$ cat src/rtl/input_conditioner_pkg.sv
// rtl/input_conditioner_pkg.sv - shared constants and counter sizing helper for input_conditioner
// Contents:
//   DEFAULT_DEBOUNCE_CYCLES  10 ms at 50 MHz
//   SIM_DEBOUNCE_CYCLES      short period for simulation
//   CLK_HZ                   system clock frequency
//   cnt_width()              minimum counter width W with 2^W > debounce_cycles
package input_cond_pkg;

    localparam int DEFAULT_DEBOUNCE_CYCLES = 500000;
    localparam int SIM_DEBOUNCE_CYCLES     = 8;
    localparam int CLK_HZ                  = 50000000;

    function automatic int cnt_width(input int debounce_cycles);
        int w;
        w = 1;
        while ((64'd1 << w) <= 64'(debounce_cycles)) begin
            w = w + 1;
        end
        return w;
    endfunction

endpackage

$ cat src/rtl/input_conditioner_if.sv
// rtl/input_conditioner_if.sv - pin and conditioned-output bundle for input_conditioner
// Signals:
//   key_n_raw, sw_raw, edge_clear                 driven by master (board/test side)
//   pushbuttons_export, switches_export,
//   press_pulse, release_pulse, edge_capture      driven by slave (conditioner)
interface input_conditioner_if #(
    parameter int N_KEYS = 4,
    parameter int N_SW   = 10
);
    logic [N_KEYS-1:0] key_n_raw;
    logic [N_SW-1:0]   sw_raw;
    logic [N_KEYS-1:0] edge_clear;
    logic [N_KEYS-1:0] pushbuttons_export;
    logic [N_SW-1:0]   switches_export;
    logic [N_KEYS-1:0] press_pulse;
    logic [N_KEYS-1:0] release_pulse;
    logic [N_KEYS-1:0] edge_capture;

    modport master (
        output key_n_raw, sw_raw, edge_clear,
        input  pushbuttons_export, switches_export, press_pulse, release_pulse, edge_capture
    );

    modport slave (
        input  key_n_raw, sw_raw, edge_clear,
        output pushbuttons_export, switches_export, press_pulse, release_pulse, edge_capture
    );
endinterface

$ cat src/rtl/input_conditioner_debounce.sv
// rtl/input_conditioner_debounce.sv - one channel: two-flop synchroniser, counter debouncer, rise/fall pulses
// Ports:
//   clk_i    system clock
//   rst_i    synchronous reset, active-high
//   raw_i    asynchronous active-high input
//   level_o  registered debounced level
//   rise_o   one-cycle pulse the cycle after level_o goes 0->1
//   fall_o   one-cycle pulse the cycle after level_o goes 1->0
module debounce_channel #(
    parameter int DEBOUNCE_CYCLES = 8,
    parameter int CNT_W           = 4
) (
    input  logic clk_i,
    input  logic rst_i,
    input  logic raw_i,
    output logic level_o,
    output logic rise_o,
    output logic fall_o
);
    localparam logic [CNT_W-1:0] CNT_LAST = CNT_W'(DEBOUNCE_CYCLES - 1);

    logic             s1_q, s2_q;
    logic             stable_q, stable_d;
    logic [CNT_W-1:0] cnt_q, cnt_d;
    logic             level_q, level_dly_q;
    logic             rise_q, fall_q;

    // Any sample matching the accepted level wipes the count, so a bounce
    // back to the old level forfeits all progress.
    always_comb begin
        stable_d = stable_q;
        cnt_d    = '0;
        if (s2_q != stable_q) begin
            if (cnt_q == CNT_LAST) begin
                stable_d = s2_q;
            end else begin
                cnt_d = cnt_q + 1'b1;
            end
        end
    end

    always_ff @(posedge clk_i) begin
        if (rst_i) begin
            s1_q        <= 1'b0;
            s2_q        <= 1'b0;
            stable_q    <= 1'b0;
            cnt_q       <= '0;
            level_q     <= 1'b0;
            level_dly_q <= 1'b0;
            rise_q      <= 1'b0;
            fall_q      <= 1'b0;
        end else begin
            s1_q        <= raw_i;
            s2_q        <= s1_q;
            stable_q    <= stable_d;
            cnt_q       <= cnt_d;
            // Output level is a registered copy of the accepted level; the
            // pulses follow it by one more cycle.
            level_q     <= stable_q;
            level_dly_q <= level_q;
            rise_q      <= level_q & ~level_dly_q;
            fall_q      <= ~level_q & level_dly_q;
        end
    end

    assign level_o = level_q;
    assign rise_o  = rise_q;
    assign fall_o  = fall_q;
endmodule

$ cat src/rtl/input_conditioner.sv
// rtl/input_conditioner.sv - debounces DE1-SoC keys and switches, adds press/release pulses and sticky edge capture
// Ports:
//   clk_clk      system clock (50 MHz)
//   reset_reset  synchronous reset, active-high
//   io           input_conditioner_if.slave: raw pins and edge_clear in,
//                debounced levels, pulses and edge_capture out
module input_conditioner
    import input_cond_pkg::*;
#(
    parameter int N_KEYS          = 4,
    parameter int N_SW            = 10,
    parameter int DEBOUNCE_CYCLES = DEFAULT_DEBOUNCE_CYCLES,
    parameter int CNT_W           = 20
) (
    input logic                 clk_clk,
    input logic                 reset_reset,
    input_conditioner_if.slave  io
);
    if (DEBOUNCE_CYCLES < 2) begin : g_bad_cycles
        $error("DEBOUNCE_CYCLES must be at least 2");
    end
    if ((64'd1 << CNT_W) <= 64'(DEBOUNCE_CYCLES)) begin : g_bad_width
        $error("CNT_W too narrow for DEBOUNCE_CYCLES");
    end

    logic [N_KEYS-1:0] key_level, key_rise, key_fall;
    logic [N_SW-1:0]   sw_level;
    logic [N_KEYS-1:0] edge_capture_q, edge_capture_d;

    for (genvar i = 0; i < N_KEYS; i++) begin : g_key
        debounce_channel #(
            .DEBOUNCE_CYCLES (DEBOUNCE_CYCLES),
            .CNT_W           (CNT_W)
        ) u_chan (
            .clk_i   (clk_clk),
            .rst_i   (reset_reset),
            .raw_i   (~io.key_n_raw[i]),
            .level_o (key_level[i]),
            .rise_o  (key_rise[i]),
            .fall_o  (key_fall[i])
        );
    end

    for (genvar i = 0; i < N_SW; i++) begin : g_sw
        logic sw_rise_unused, sw_fall_unused;
        debounce_channel #(
            .DEBOUNCE_CYCLES (DEBOUNCE_CYCLES),
            .CNT_W           (CNT_W)
        ) u_chan (
            .clk_i   (clk_clk),
            .rst_i   (reset_reset),
            .raw_i   (io.sw_raw[i]),
            .level_o (sw_level[i]),
            .rise_o  (sw_rise_unused),
            .fall_o  (sw_fall_unused)
        );
    end

    // Clear first, then set, so a press arriving with a clear still latches.
    always_comb begin
        edge_capture_d = (edge_capture_q & ~io.edge_clear) | key_rise;
    end

    always_ff @(posedge clk_clk) begin
        if (reset_reset) begin
            edge_capture_q <= '0;
        end else begin
            edge_capture_q <= edge_capture_d;
        end
    end

    assign io.pushbuttons_export = key_level;
    assign io.switches_export    = sw_level;
    assign io.press_pulse        = key_rise;
    assign io.release_pulse      = key_fall;
    assign io.edge_capture       = edge_capture_q;
endmodule

$ cat src/flat_wrapper.sv
// flat-port wrapper written by rule: the top's interface ports become plain ports
module input_conditioner_flat import input_cond_pkg::*;
#(
    parameter int N_KEYS          = 4,
    parameter int N_SW            = 10,
    parameter int DEBOUNCE_CYCLES = DEFAULT_DEBOUNCE_CYCLES,
    parameter int CNT_W           = 20
)
  (clk_clk, reset_reset, io_key_n_raw, io_sw_raw, io_edge_clear, io_pushbuttons_export, io_switches_export, io_press_pulse, io_release_pulse, io_edge_capture);
  input_conditioner_if #(.N_KEYS(N_KEYS), .N_SW(N_SW)) io_i ();
  input logic clk_clk;
  input logic reset_reset;
  input wire logic [$bits(io_i.key_n_raw)-1:0] io_key_n_raw;
  input wire logic [$bits(io_i.sw_raw)-1:0] io_sw_raw;
  input wire logic [$bits(io_i.edge_clear)-1:0] io_edge_clear;
  output wire logic [$bits(io_i.pushbuttons_export)-1:0] io_pushbuttons_export;
  output wire logic [$bits(io_i.switches_export)-1:0] io_switches_export;
  output wire logic [$bits(io_i.press_pulse)-1:0] io_press_pulse;
  output wire logic [$bits(io_i.release_pulse)-1:0] io_release_pulse;
  output wire logic [$bits(io_i.edge_capture)-1:0] io_edge_capture;
  assign io_i.key_n_raw = io_key_n_raw;
  assign io_i.sw_raw = io_sw_raw;
  assign io_i.edge_clear = io_edge_clear;
  assign io_pushbuttons_export = io_i.pushbuttons_export;
  assign io_switches_export = io_i.switches_export;
  assign io_press_pulse = io_i.press_pulse;
  assign io_release_pulse = io_i.release_pulse;
  assign io_edge_capture = io_i.edge_capture;
  input_conditioner #(.N_KEYS(N_KEYS), .N_SW(N_SW), .DEBOUNCE_CYCLES(DEBOUNCE_CYCLES), .CNT_W(CNT_W)) u_core (.clk_clk(clk_clk), .reset_reset(reset_reset), .io(io_i));
endmodule
$ cat config.mk
export PLATFORM = asap7
export DESIGN_NAME = input_conditioner_flat
export DESIGN_NICKNAME = d
export VERILOG_FILES = /design/src/rtl/input_conditioner_pkg.sv /design/src/rtl/input_conditioner_if.sv /design/src/rtl/input_conditioner_debounce.sv /design/src/rtl/input_conditioner.sv /design/src/flat_wrapper.sv
export SDC_FILE = /design/constraint.sdc
export NUM_CORES = 1
export LEC_CHECK = 0
export BUFFER_PORTS_ARGS = -buffer_cell BUFx2_ASAP7_75t_R
export CAP_MARGIN = 40
export CORE_MARGIN = 1
export CORE_UTILIZATION = 62
export CORNER = WC
export DETAILED_ROUTE_END_ITERATION = 8
export PLACE_DENSITY = 0.8
export SLEW_MARGIN = 10
export SYNTH_ARGS = -nofsm -noshare
export SYNTH_HDL_FRONTEND = slang
export SYNTH_SLANG_ARGS = --single-unit
$ cat constraint.sdc
# times in ps, capacitances in fF
create_clock -name clk_clk -period 604 [get_ports clk_clk]
set_input_delay 90.6 -clock clk_clk [delete_from_list [all_inputs] [get_ports clk_clk]]
set_output_delay 90.6 -clock clk_clk [all_outputs]
set_load 1 [all_outputs]
# == Yosys cells after proc, flatten, opt, wreduce, memory -nomap -nowiden ==
# Index checks and enable logic that the tools add are counted.
# word_totals
word_cells,190
output_inout_bits,26
reg_bits,352
in_bits,20
# classes
addsub,14
eq_ne,28
bitwise,37
n_reduce_logical,28
# ops
op,count
"adder 20 x 1 -> 20 bit, second input constant",14
"equality test 20 x 19 -> 1 bit, second input constant",14
OR reduction 3 bit,14
AND reduction 2 bit,14
NOT 1 bit,26
inequality test 1 bit,14
AND 1 bit,8
AND 4 bit,1
NOT 4 bit,1
bitwise OR 4 bit,1

# == Depth between registers and ports, before layout ==
# Gate-level depths: netlist of the first run.
# logic_depth
word_depth,3
mapped_depth,8
ltp_nobuf,5

# == By module ==
# A second synthesis of the first run with hierarchy kept.
# unflattened
cells_unflattened,1617
area_unflattened_um2,234.053
# modules_own_cells
module,cells_each,n_inst,area_each_um2,seq_area_each_um2
debounce_channel at u_core.g_key[0].u_chan ...,113,13,16.461,7.873
debounce_channel at u_core.g_sw[9].u_chan,127,1,17.729,7.873
input_conditioner,21,1,2.333,1.166

# == Worst setup path after synthesis of the first run ==
# No wires, ideal clock.
# synth_path
kind,reg-to-reg
from,register u_core.g_sw[2].u_chan.cnt_q[0]
to,register u_core.g_sw[2].u_chan.cnt_q[17]
t_arrival_ps,470.1
period_less_slack_ps,498.2
path_stages_with_launch,8
required_time_ps,575.8
path_buffers,2
slack_ps,105.8
setup_time_ps,28.2
cell_sequence,DFFHQNx1 -> OR5x1 -> BUFx2 -> OR4x1 -> BUFx3 -> OR5x1 -> XOR2x2 -> AND2x2
# synth_between
elab_chain_cells,2
elab_cells_between_ends,3
cone_classes,add/sub (1); eq/ne (1); reduce/logical (1)
# synth_rtl
item,line,rtl
from (decl),input_conditioner_debounce.sv:24,"logic [CNT_W-1:0] cnt_q, cnt_d;"
from (signal assigned),input_conditioner_debounce.sv:56,cnt_q <= cnt_d;
"parallel branches: the longest is 2 deep, another holds adder 20 x 1 -> 20 bit",n/a,
# Several ways; the timed one is not identified.
# A chain may end at the register's enable or synchronous reset.

# == Final worst setup path of the first run ==
# layout_path
from,register u_core.g_sw[0].u_chan.cnt_q[0]
to,register u_core.g_sw[0].u_chan.cnt_q[17]
# layout_between
elab_chain_cells,2
elab_cells_between_ends,3
cone_classes,add/sub (1); eq/ne (1); reduce/logical (1)
# layout_rtl
item,line
from (decl),input_conditioner_debounce.sv:24
from (signal assigned),input_conditioner_debounce.sv:56
"parallel branches: the longest is 2 deep, another holds adder 20 x 1 -> 20 bit",n/a
# Several ways; the timed one is not identified.

==> results.toml, run 1 <==
[outcome]
status = "complete, no violations"

[route]
topRoutingLayerUsed = "M5"
drt_iter0_markers = 350
drc = 0
route.m3.wl_mm = 1.36
drtAntennaViolNets = 0
wire_per_inst_um = 1.65
wirelength_mm = 2.87
wl_m2_mm = 1.25
wl_m4_um = 173
viasPerCell = 7.05
vias = 12300
dr.pass1.iters = 5

[worst_setup_path]
regToRegSetupSlack_ps = 92
crit_path_max_fanout = 10
critPathKind = "flop to flop"
r2r-end = "u_core.g_sw[0].u_chan.cnt_q[17]"
crit_arrival_ps = 634
crit_path_start = "u_core.g_sw[0].u_chan.cnt_q[0]"
startpoint_type = "flop"
end_kind = "flop"
cp-endpoint = "u_core.g_sw[0].u_chan.cnt_q[17]"
required_ps = 726
worstReg2RegStart = "u_core.g_sw[0].u_chan.cnt_q[0]"
r2r_cells = 5

[floorplanning]
die_h_um = 20.5
io_pins = 46
fp.dieW_um = 20.5
die_area_um2 = 419
rows = 68
start_util_pct = 62.5
core_area_um2 = 338

[cts]
cts_buffer_depth = 3
cts_sinks = 352
path_clk_slew_ps = 22
cts_tree = "done"
cts_setup_buffers = 0
cts-buffers-inserted = 43
htreeDepth = 2
clk_latency_ps = 143
cts.repair.resized = 0
cts_root_buffer = "BUFx4"

[timing]
worstMarginPinSlew_ps = 207
fin_ws_ps = 92.0
slew_headroom_pct = 35.3
finalSetupViolCount = 0
post-route-min-period_ps = 512
fmax_mhz = 1950
fin_skew_ps = 11.6
rsz0062_at_grt = "no"
period_share_pct = 84.8
final-hold-violation-count = 0
finalMaxSlewViolations = 0
tns_ps = 0

[synthesis]
synth_area_leaders = "DFFHQNx1 (49%), AND3x1 (8.5%), NAND2x1 (6.8%)"
ys_warn_count = 1
ys_seq_area_share_pct = 48.5
netlist_instances = 1528
synth_nets = 1548
synth_cell_types = 25
synth_area_per_cell_um2 = 0.138
synth_top_area_cell = "DFFHQNx1"
synth_top_area_share_pct = 48.5
ys_seq_elements = 352
netlist_area_um2 = 211

[placement]
gp_congestion = 0.543
port-buffer-count = 45
hpwlAfterDp_mm = 1.93
dp_slack_ps = 91.2

[grt]
grt.total_usage_pct = 8.35
grt.overflow.total = 0
grt_pass1_vias = 11600
grt_start_max_net_pins = 23
grt_pass1_wl_mm = 4.88

[cells_and_area]
nets = 1596
syn2layout_area_growth_pct = 7.48
n_antenna_cell = 0
final_util_pct = 67.2
drive_gt1_share_pct = 26.4

[pwr]
powerDensity_nw_per_um2 = 4530
power_leakage_nw = 2900
finalPower_mw = 1.03
vdd_drop_max_v = 0.00162

[flow_run]
max_cap_viol_count = 0

[min_path]
hp-class = "input port to flop"
## repair_timing
item / in CTS / in global routing
hold buffers: 31 / 7
hold endpoints to repair: 18 / 8
setup endpoints to repair: 0 / 0
## per-layer routing
layer | vias up | track usage (%)
M4 | 75 | 2.08
M1 | 5262 | -
M7 | - | 0
M5 | 0 | 2.19
M3 | 376 | 16.5
M2 | 6588 | 20.1
M6 | 0 | 0
## registers in the layout, indices dropped and copies added (netlist names), 10 cells and up
register                     flops
u_core.g_sw.u_chan.s1_q         10
u_core.g_sw.u_chan.cnt_q       200
u_core.g_sw.u_chan.stable_q     10
u_core.g_sw.u_chan.s2_q         10
u_core.g_sw.u_chan.level_o      10
u_core.g_key.u_chan.cnt_q       80
## worst max-delay path, cell delays in order (launching register included)
cell and delay (ps):
DFFHQNx1 102, OR5x1 100, OR5x1 119, OR4x1 84, XOR2x2 57, AND2x2 28
## cells by family after synthesis
kind of cell           synth area share [%]
AND/OR/NAND/NOR                        36.0
AO/OA/AOI/OAI                          4.37
flip-flops                             48.5
XOR/XNOR                               5.92
buffers and inverters                  5.16
## final cells by class
| class | count | area [µm²] |
|---|---|---|
| multi-input cells | 988 | 97.9 |
| inverters | 99 | 4.34 |
| repair buffers | 92 | 6.81 |
| well taps | 136 | 3.97 |
| fillers | 1659 | 111 |
| clock buffers | 77 | 11.5 |
| clock inverters | 1 | 0.0729 |
| flip-flops and latches | 352 | 103 |
## cell usage after synthesis (all sizes together)
master and count:
OA211 19, BUF 89, AO21 1, OR2 61, AND2 84, OR4 56
AND3 214, NAND2 165, AOI21 2, NOR2 48, OAI21 54, XNOR2 21
DFFHQN 352, XOR2 57, AND4 24, OR3 123, AND5 12, NOR3 11
OA21 4, INV 99, OR5 32
## where the power goes
group          total (mW)  switching (mW)  internal [mW]
logic              0.0191         0.00896        0.00831
clock network       0.462           0.185          0.277
registers           0.549         0.00209          0.546
total                1.03           0.196          0.831
## stage by stage
stage	instance area (µm²)	std cells	hold slack, ps
finish	227	1745	14.2
global route	227	1745	3.37
CTS	227	1738	0.245
detailed placement	213	1629	72.4
global placement	213	1629	71.8
floorplan	211	1528	71.7
## how the worst min path moves through the flow
stage / cells after the start / slack, ps / endpoint / start
floorplan: 1 / 72 / u_core.g_key[0].u_chan.s2_q / u_core.g_key[0].u_chan.s1_q
global placement: 1 / 72 / u_core.g_sw[3].u_chan.s2_q / u_core.g_sw[3].u_chan.s1_q
detailed placement: 1 / 72 / u_core.g_sw[7].u_chan.s2_q / u_core.g_sw[7].u_chan.s1_q
CTS: 3 / 0.2 / u_core.g_sw[9].u_chan.s1_q / io_sw_raw[9]
global route: 4 / 3 / u_core.io.edge_capture[3] / io_edge_clear[3]
finish: 4 / 14 / u_core.io.edge_capture[3] / io_edge_clear[3]
## cells in the final DEF (no fill, tap or decap), types with 2 or more instances in the layout
| cell | Yosys | layout |
|---|---|---|
| AND3x1 | 206 | 206 |
| BUFx10 | 0 | 9 |
| BUFx2 | 86 | 101 |
| AOI21x1 | 2 | 2 |
| OR5x1 | 32 | 32 |
| DFFHQNx1 | 352 | 352 |
| OR2x2 | 61 | 61 |
| AND5x1 | 12 | 12 |
| NOR2x1 | 48 | 48 |
| NOR3x1 | 11 | 11 |
| AND3x2 | 8 | 8 |
| XNOR2x2 | 21 | 21 |
| OA211x2 | 19 | 19 |
| OA21x2 | 4 | 4 |
| AND2x4 | 3 | 3 |
| XOR2x2 | 57 | 57 |
| BUFx8 | 0 | 40 |
| AND2x2 | 81 | 81 |
| NAND2x1 | 165 | 165 |
| BUFx4 | 0 | 6 |
| INVx1 | 99 | 98 |
| BUFx4f | 0 | 12 |
| OR3x1 | 123 | 123 |
| OAI21x1 | 54 | 54 |
| AND4x1 | 24 | 24 |
| OR4x1 | 56 | 56 |
Power figures use the tool's default switching activity.
==> run 2: changes to the inputs <==
Settings changed: CORE_UTILIZATION 62 to 56, PLACE_DENSITY 0.8 to 0.76.
Clock period 604 ps to 440 ps, I/O delays scaled along.
==> run 2 against run 1 <==
Worst hold slack worse by 0.66 ps. Routed wire length is 8.7% higher. Count of clock-buffer cells in the layout down 6. Clock skew is 0.61 ps lower. Final cell count is 12% higher. Die area is 9.6% higher. Critical endpoint unchanged. Largest cell class unchanged.
==> results.toml, run 2 (same netlist as run 1, synthesis figures left out) <==
[outcome]
status = "complete, no violations"

[route]
wire_per_inst_um = 1.60
viasPerCell = 6.76
drt_iter0_markers = 338
drtAntennaViolNets = 0
wirelength_mm = 3.12
dr.pass1.iters = 3
vias = 13200
drc = 0

[min_path]
holdPathEnd = "u_core.g_sw[3].u_chan.cnt_q[3]"
hold_path_depth = 4
min-delay-start = "reset_reset"
hp-class = "input port to flop"

[worst_setup_path]
critPathMaxStageDelay_ps = 97
path_cells = "OR5x1, OR5x1, OR4x1, XOR2x2, AND2x2"
required_ps = 565
critPathKind = "flop to flop"
crit_family = "simple AND/OR/NAND/NOR gates"
r2r_cells = 5
end_kind = "flop"
worstReg2RegStart = "u_core.g_sw[0].u_chan.cnt_q[0]"
crit_path_max_fanout = 6
startpoint_type = "flop"
regToRegSetupSlack_ps = 1
critPathBufInv = 0
crit_top_cell = "OR5x1"
crit_arrival_ps = 563
cpMaxStageDelayCell = "OR5x1"
r2r-end = "u_core.g_sw[0].u_chan.cnt_q[17]"

[cts]
path_clk_slew_ps = 23
clk_latency_ps = 145
cts_buffer_depth = 3
cts_tree = "done"
htreeDepth = 2
cts_root_buffer = "BUFx4"
cts_sinks = 352
cts-buffers-inserted = 43

[cells_and_area]
nets = 1808
reg_top3 = "u_core.g_sw.u_chan.cnt_q (200), u_core.g_key.u_chan.cnt_q (80)"
final_util_pct = 65.3
largest_reg_flops = 200
syn2layout_area_growth_pct = 14.8
drive_gt1_share_pct = 35.2
largest_register = "u_core.g_sw.u_chan.cnt_q"
final_cell_mix = "DFFHQNx1 (352), BUFx2 (303), AND3x1 (206), NAND2x1 (165), OR3x1 (122)"
final_common_cell = "DFFHQNx1"
n_antenna_cell = 0
final_area_um2 = 243

[timing]
period_share_pct = 99.7
rsz0062_at_grt = "yes"
final-hold-violation-count = 0
finalMaxSlewViolations = 0
post-route-min-period_ps = 439
fmax_mhz = 2280
slew_headroom_pct = 65.1
fin_ws_ps = 1.12
fin_skew_ps = 11.0
finalSetupViolCount = 0
worstMarginPinSlew_ps = 112

[placement]
dpl_cell_area_um2 = 227
port-buffer-count = 45
gp_congestion = 0.549
hpwlAfterDp_mm = 2.12
dp_slack_ps = -4.59

[floorplanning]
core_area_um2 = 372
fp.dieW_um = 21.4
die_h_um = 21.4
rows = 71
start_util_pct = 56.9
io_pins = 46
die_area_um2 = 459

[grt]
grt_pass1_vias = 12900
grt.total_usage_pct = 8.31
grt_start_max_net_pins = 21
grt.overflow.total = 0
grt_pass1_wl_mm = 5.36

[pwr]
vdd_drop_max_v = 0.00202
power_leakage_nw = 3230
powerDensity_nw_per_um2 = 5630

[flow_run]
max_cap_viol_count = 0
==> run 2: layout make-up <==
type                            instances  area, µm²
Fill cell                            1857        129
Sequential cell                       352        103
Multi-Input combinational cell        989       98.9
Timing Repair Buffer                  303       22.5
Clock buffer                           71       10.2
Inverter                               99       4.34
Tap cell                              142       4.14
Clock inverter                          1     0.0729
==> run 2: timing repair <==
item	CTS	global route
hold buffers	60	0
resized for setup	2	8
pin swaps	8	19
endpoints found under the setup margin	8	33
setup buffers	2	8
gates cloned	0	1
hold endpoints to repair	20	0
==> run 2: worst max-delay path by stage <==
stage,from,to,slack (ps),depth (start not counted)
floorplan,u_core.g_sw[2].u_chan.cnt_q[0],u_core.g_sw[2].u_chan.cnt_q[17],-56,7
global placement,u_core.g_sw[7].u_chan.cnt_q[4],u_core.g_sw[7].u_chan.cnt_q[12],0.4,6
detailed placement,u_core.g_sw[0].u_chan.cnt_q[4],u_core.g_sw[0].u_chan.cnt_q[17],-5,5
CTS,u_core.g_sw[0].u_chan.cnt_q[0],u_core.g_sw[0].u_chan.cnt_q[17],-2,5
global route,u_core.g_sw[0].u_chan.cnt_q[0],u_core.g_sw[0].u_chan.cnt_q[17],-11,5
finish,u_core.g_sw[0].u_chan.cnt_q[0],u_core.g_sw[0].u_chan.cnt_q[17],1,5
==> run 2: worst register-to-register path, delay by kind of cell (launching register included) <==
| family | cells | stage delay (ps) |
|---|---|---|
| DFF | 1 | 80 |
| xor gates and xnor gates | 1 | 56 |
| and+or+nand+nor | 4 | 285 |
==> run 2: metal layers <==
metal  share of wire [%]  wire length (µm)  global-route usage (%)
M2                    42              1300                    18.8
M3                    49              1550                    17.3
M4                   6.4               201                    2.47
M5                   2.4                75                    1.80
M6                     0                 0                       0
M7                     0                 0                       0
==> run 2: metrics by stage <==
stage               setup TNS (ps)  std cells  total power, mW  hold WS, ps
finish                           0       1957             1.37         13.5
global route                 -48.4       1957             1.40         1.04
CTS                          -1.62       1948             1.37         2.29
detailed placement           -17.1       1814            0.803         71.5
global placement                 0       1814            0.803         71.2
floorplan                    -1123       1528            0.796         58.8
==> run 2: report_power, final <==
group / internal, mW / total (mW) / switching, mW / leakage, nW
Clock: 0.330 / 0.581 / 0.251 / 184
Sequential: 0.750 / 0.753 / 0.00205 / 889
Combinational: 0.0151 / 0.0322 / 0.0149 / 2150
Total: 1.09 / 1.37 / 0.268 / 3230
==> run 3: changes to the inputs <==
Settings changed: CELL_PAD_IN_SITES_DETAIL_PLACEMENT set to 0, CELL_PAD_IN_SITES_GLOBAL_PLACEMENT set to 1, CORE_UTILIZATION 56 to 46.
==> run 3 against run 2 <==
Sequential cell count did not move. Combinational power fell by 6.5%. Clock power fell by 2%. Sequential power barely moved. Cell area fell by 0.82%. Via count fell by 1.6%. Sequential share of layout area rose by 0.35 points. Worst hold slack improved by 1.5 ps. Die area rose by 20%. Fmax rose by 0.22%. Core utilization fell by 13 points. Critical endpoint is now u_core.g_sw[0].u_chan.cnt_q[13]. Final cell count fell by 1.9%.
==> results.toml, run 3 (same netlist as run 1, synthesis figures left out) <==
[floorplanning]
io_pins = 46
fp.dieW_um = 23.4
core_area_um2 = 456
die_h_um = 23.4
die_area_um2 = 549
start_util_pct = 46.4
rows = 79

[route]
wirelength_mm = 3.08
wire_per_inst_um = 1.60
drtAntennaViolNets = 0
wl_m2_mm = 1.38
vias = 13000
drc = 0
viasPerCell = 6.79
wl_m4_um = 129
drt_iter0_markers = 332
topRoutingLayerUsed = "M5"
route.m3.wl_mm = 1.50
dr.pass1.iters = 3

[placement]
hpwlAfterDp_mm = 2.16
port-buffer-count = 45
dp_slack_ps = -1.73
gp_congestion = 0.543
dp_cells = 1832

[cells_and_area]
largest_register = "u_core.g_sw.u_chan.cnt_q"
final_util_pct = 52.8
nets = 1766
reg_top3 = "u_core.g_sw.u_chan.cnt_q (200), u_core.g_key.u_chan.cnt_q (80)"
register_area_um2 = 103
final_cell_mix = "DFFHQNx1 (352), BUFx2 (267), AND3x1 (206), NAND2x1 (165), OR3x1 (123)"
finalNonFillerCells = 1919
syn2layout_area_growth_pct = 13.9
n_antenna_cell = 0
fillers = 2257
multi_input_area_um2 = 99.0
largest_reg_flops = 200
final_common_cell = "DFFHQNx1"
drive_gt1_share_pct = 33.2

[cts]
clk_latency_ps = 133
cts_root_buffer = "BUFx8"
cts_tree = "done"
cts_sinks = 352
cts-buffers-inserted = 21
path_clk_slew_ps = 24
cts_buffer_depth = 3
htreeDepth = 1

[worst_setup_path]
cpMaxStageDelayCell = "OR5x1"
regToRegSetupSlack_ps = 2
crit_path_max_fanout = 5
crit_top_cell = "OR5x1"
end_kind = "flop"
path_cells = "OR5x1, OR5x1, BUFx3, OR4x1, NAND2x1, AND3x1"
crit_arrival_ps = 547
required_ps = 549
startpoint_type = "flop"
critPathMaxStageDelay_ps = 94
critPathKind = "flop to flop"

[grt]
grt_pass1_vias = 12600
grt.overflow.total = 0
grt_pass1_wl_mm = 5.29
grt.total_usage_pct = 6.73
grt_start_max_net_pins = 24

[timing]
worstMarginPinSlew_ps = 162
rsz0062_at_grt = "yes"
finalSetupViolCount = 0
period_share_pct = 99.5
whs_ps = 15.0
finalMaxSlewViolations = 0
post-route-min-period_ps = 438
fin_ws_ps = 2.09
final-hold-violation-count = 0
slew_headroom_pct = 49.3
fmax_mhz = 2280
fin_skew_ps = 14.4

[flow_run]
max_cap_viol_count = 0

[pwr]
vdd_drop_max_v = 0.00475
finalPower_mw = 1.36
power_leakage_nw = 3220
powerDensity_nw_per_um2 = 5630

[outcome]
status = "complete, no violations"

[min_path]
hp-class = "input port to flop"
==> run 3: cell types whose count changed in the layout (fill, tap and decap cells not counted), sizes merged <==
cell     before  now
CKINVDC       0    1
INV         100  103
OR4          56   57
BUF         374  315
==> run 3: final cells by class <==
class | count | share of cell area [%]
Multi-Input combinational cell | 990 | 41.1
Timing Repair Buffer | 282 | 8.81
Inverter | 99 | 1.80
Tap cell | 158 | 1.91
Sequential cell | 352 | 42.6
Clock buffer | 33 | 3.46
Clock inverter | 5 | 0.297
==> run 3: worst max-delay path, delay by kind of cell (launching register included) <==
| kind | cells | cell delay (ps) |
|---|---|---|
| flip-flops | 1 | 81 |
| buffers and inverters | 1 | 43 |
| AND/OR/NAND/NOR | 5 | 293 |
==> run 3: where the power goes <==
part / internal, mW / switching, mW
clock network: 0.314 / 0.258
registers: 0.750 / 0.00204
logic: 0.0136 / 0.0144
total: 1.08 / 0.274
==> run 3: path summary, 6_finish.rpt <==
kind | from | end | cells after the start
worst max register to register | u_core.g_sw[0].u_chan.cnt_q[0] | u_core.g_sw[0].u_chan.cnt_q[13] | 6
worst min-delay path | io_sw_raw[3] | u_core.g_sw[3].u_chan.s1_q | 4
worst min register to register | u_core.g_sw[5].u_chan.s1_q | u_core.g_sw[5].u_chan.s2_q | 1
worst max-delay path | u_core.g_sw[0].u_chan.cnt_q[0] | u_core.g_sw[0].u_chan.cnt_q[13] | 6
==> run 3: per-stage QoR <==
step                      area [µm²]  setup TNS (ps)
after floorplan                  212           -1123
after global placement           227          -0.789
after detailed placement         227           -1.73
final                            241               0
after global routing             241           -27.7
after CTS                        239               0
==> run 3: layer usage <==
metal | global-route usage, % | vias to the layer above
M1 | - | 5585
M2 | 16.3 | 7061
M3 | 14.0 | 325
M4 | 1.25 | 58
M5 | 1.12 | 0
M6 | 0 | 0
M7 | 0 | -
==> run 3: what timing repair did <==
| item | 4_1_cts | 5_1_grt |
|---|---|---|
| gates resized for setup | 2 | 15 |
| pin swaps | 1 | 22 |
| endpoints found under the setup margin | 3 | 54 |
| gates cloned | 0 | 2 |
| hold buffers | 40 | 0 |
| setup buffers | 0 | 7 |
| endpoints found under the hold margin | 18 | 0 |
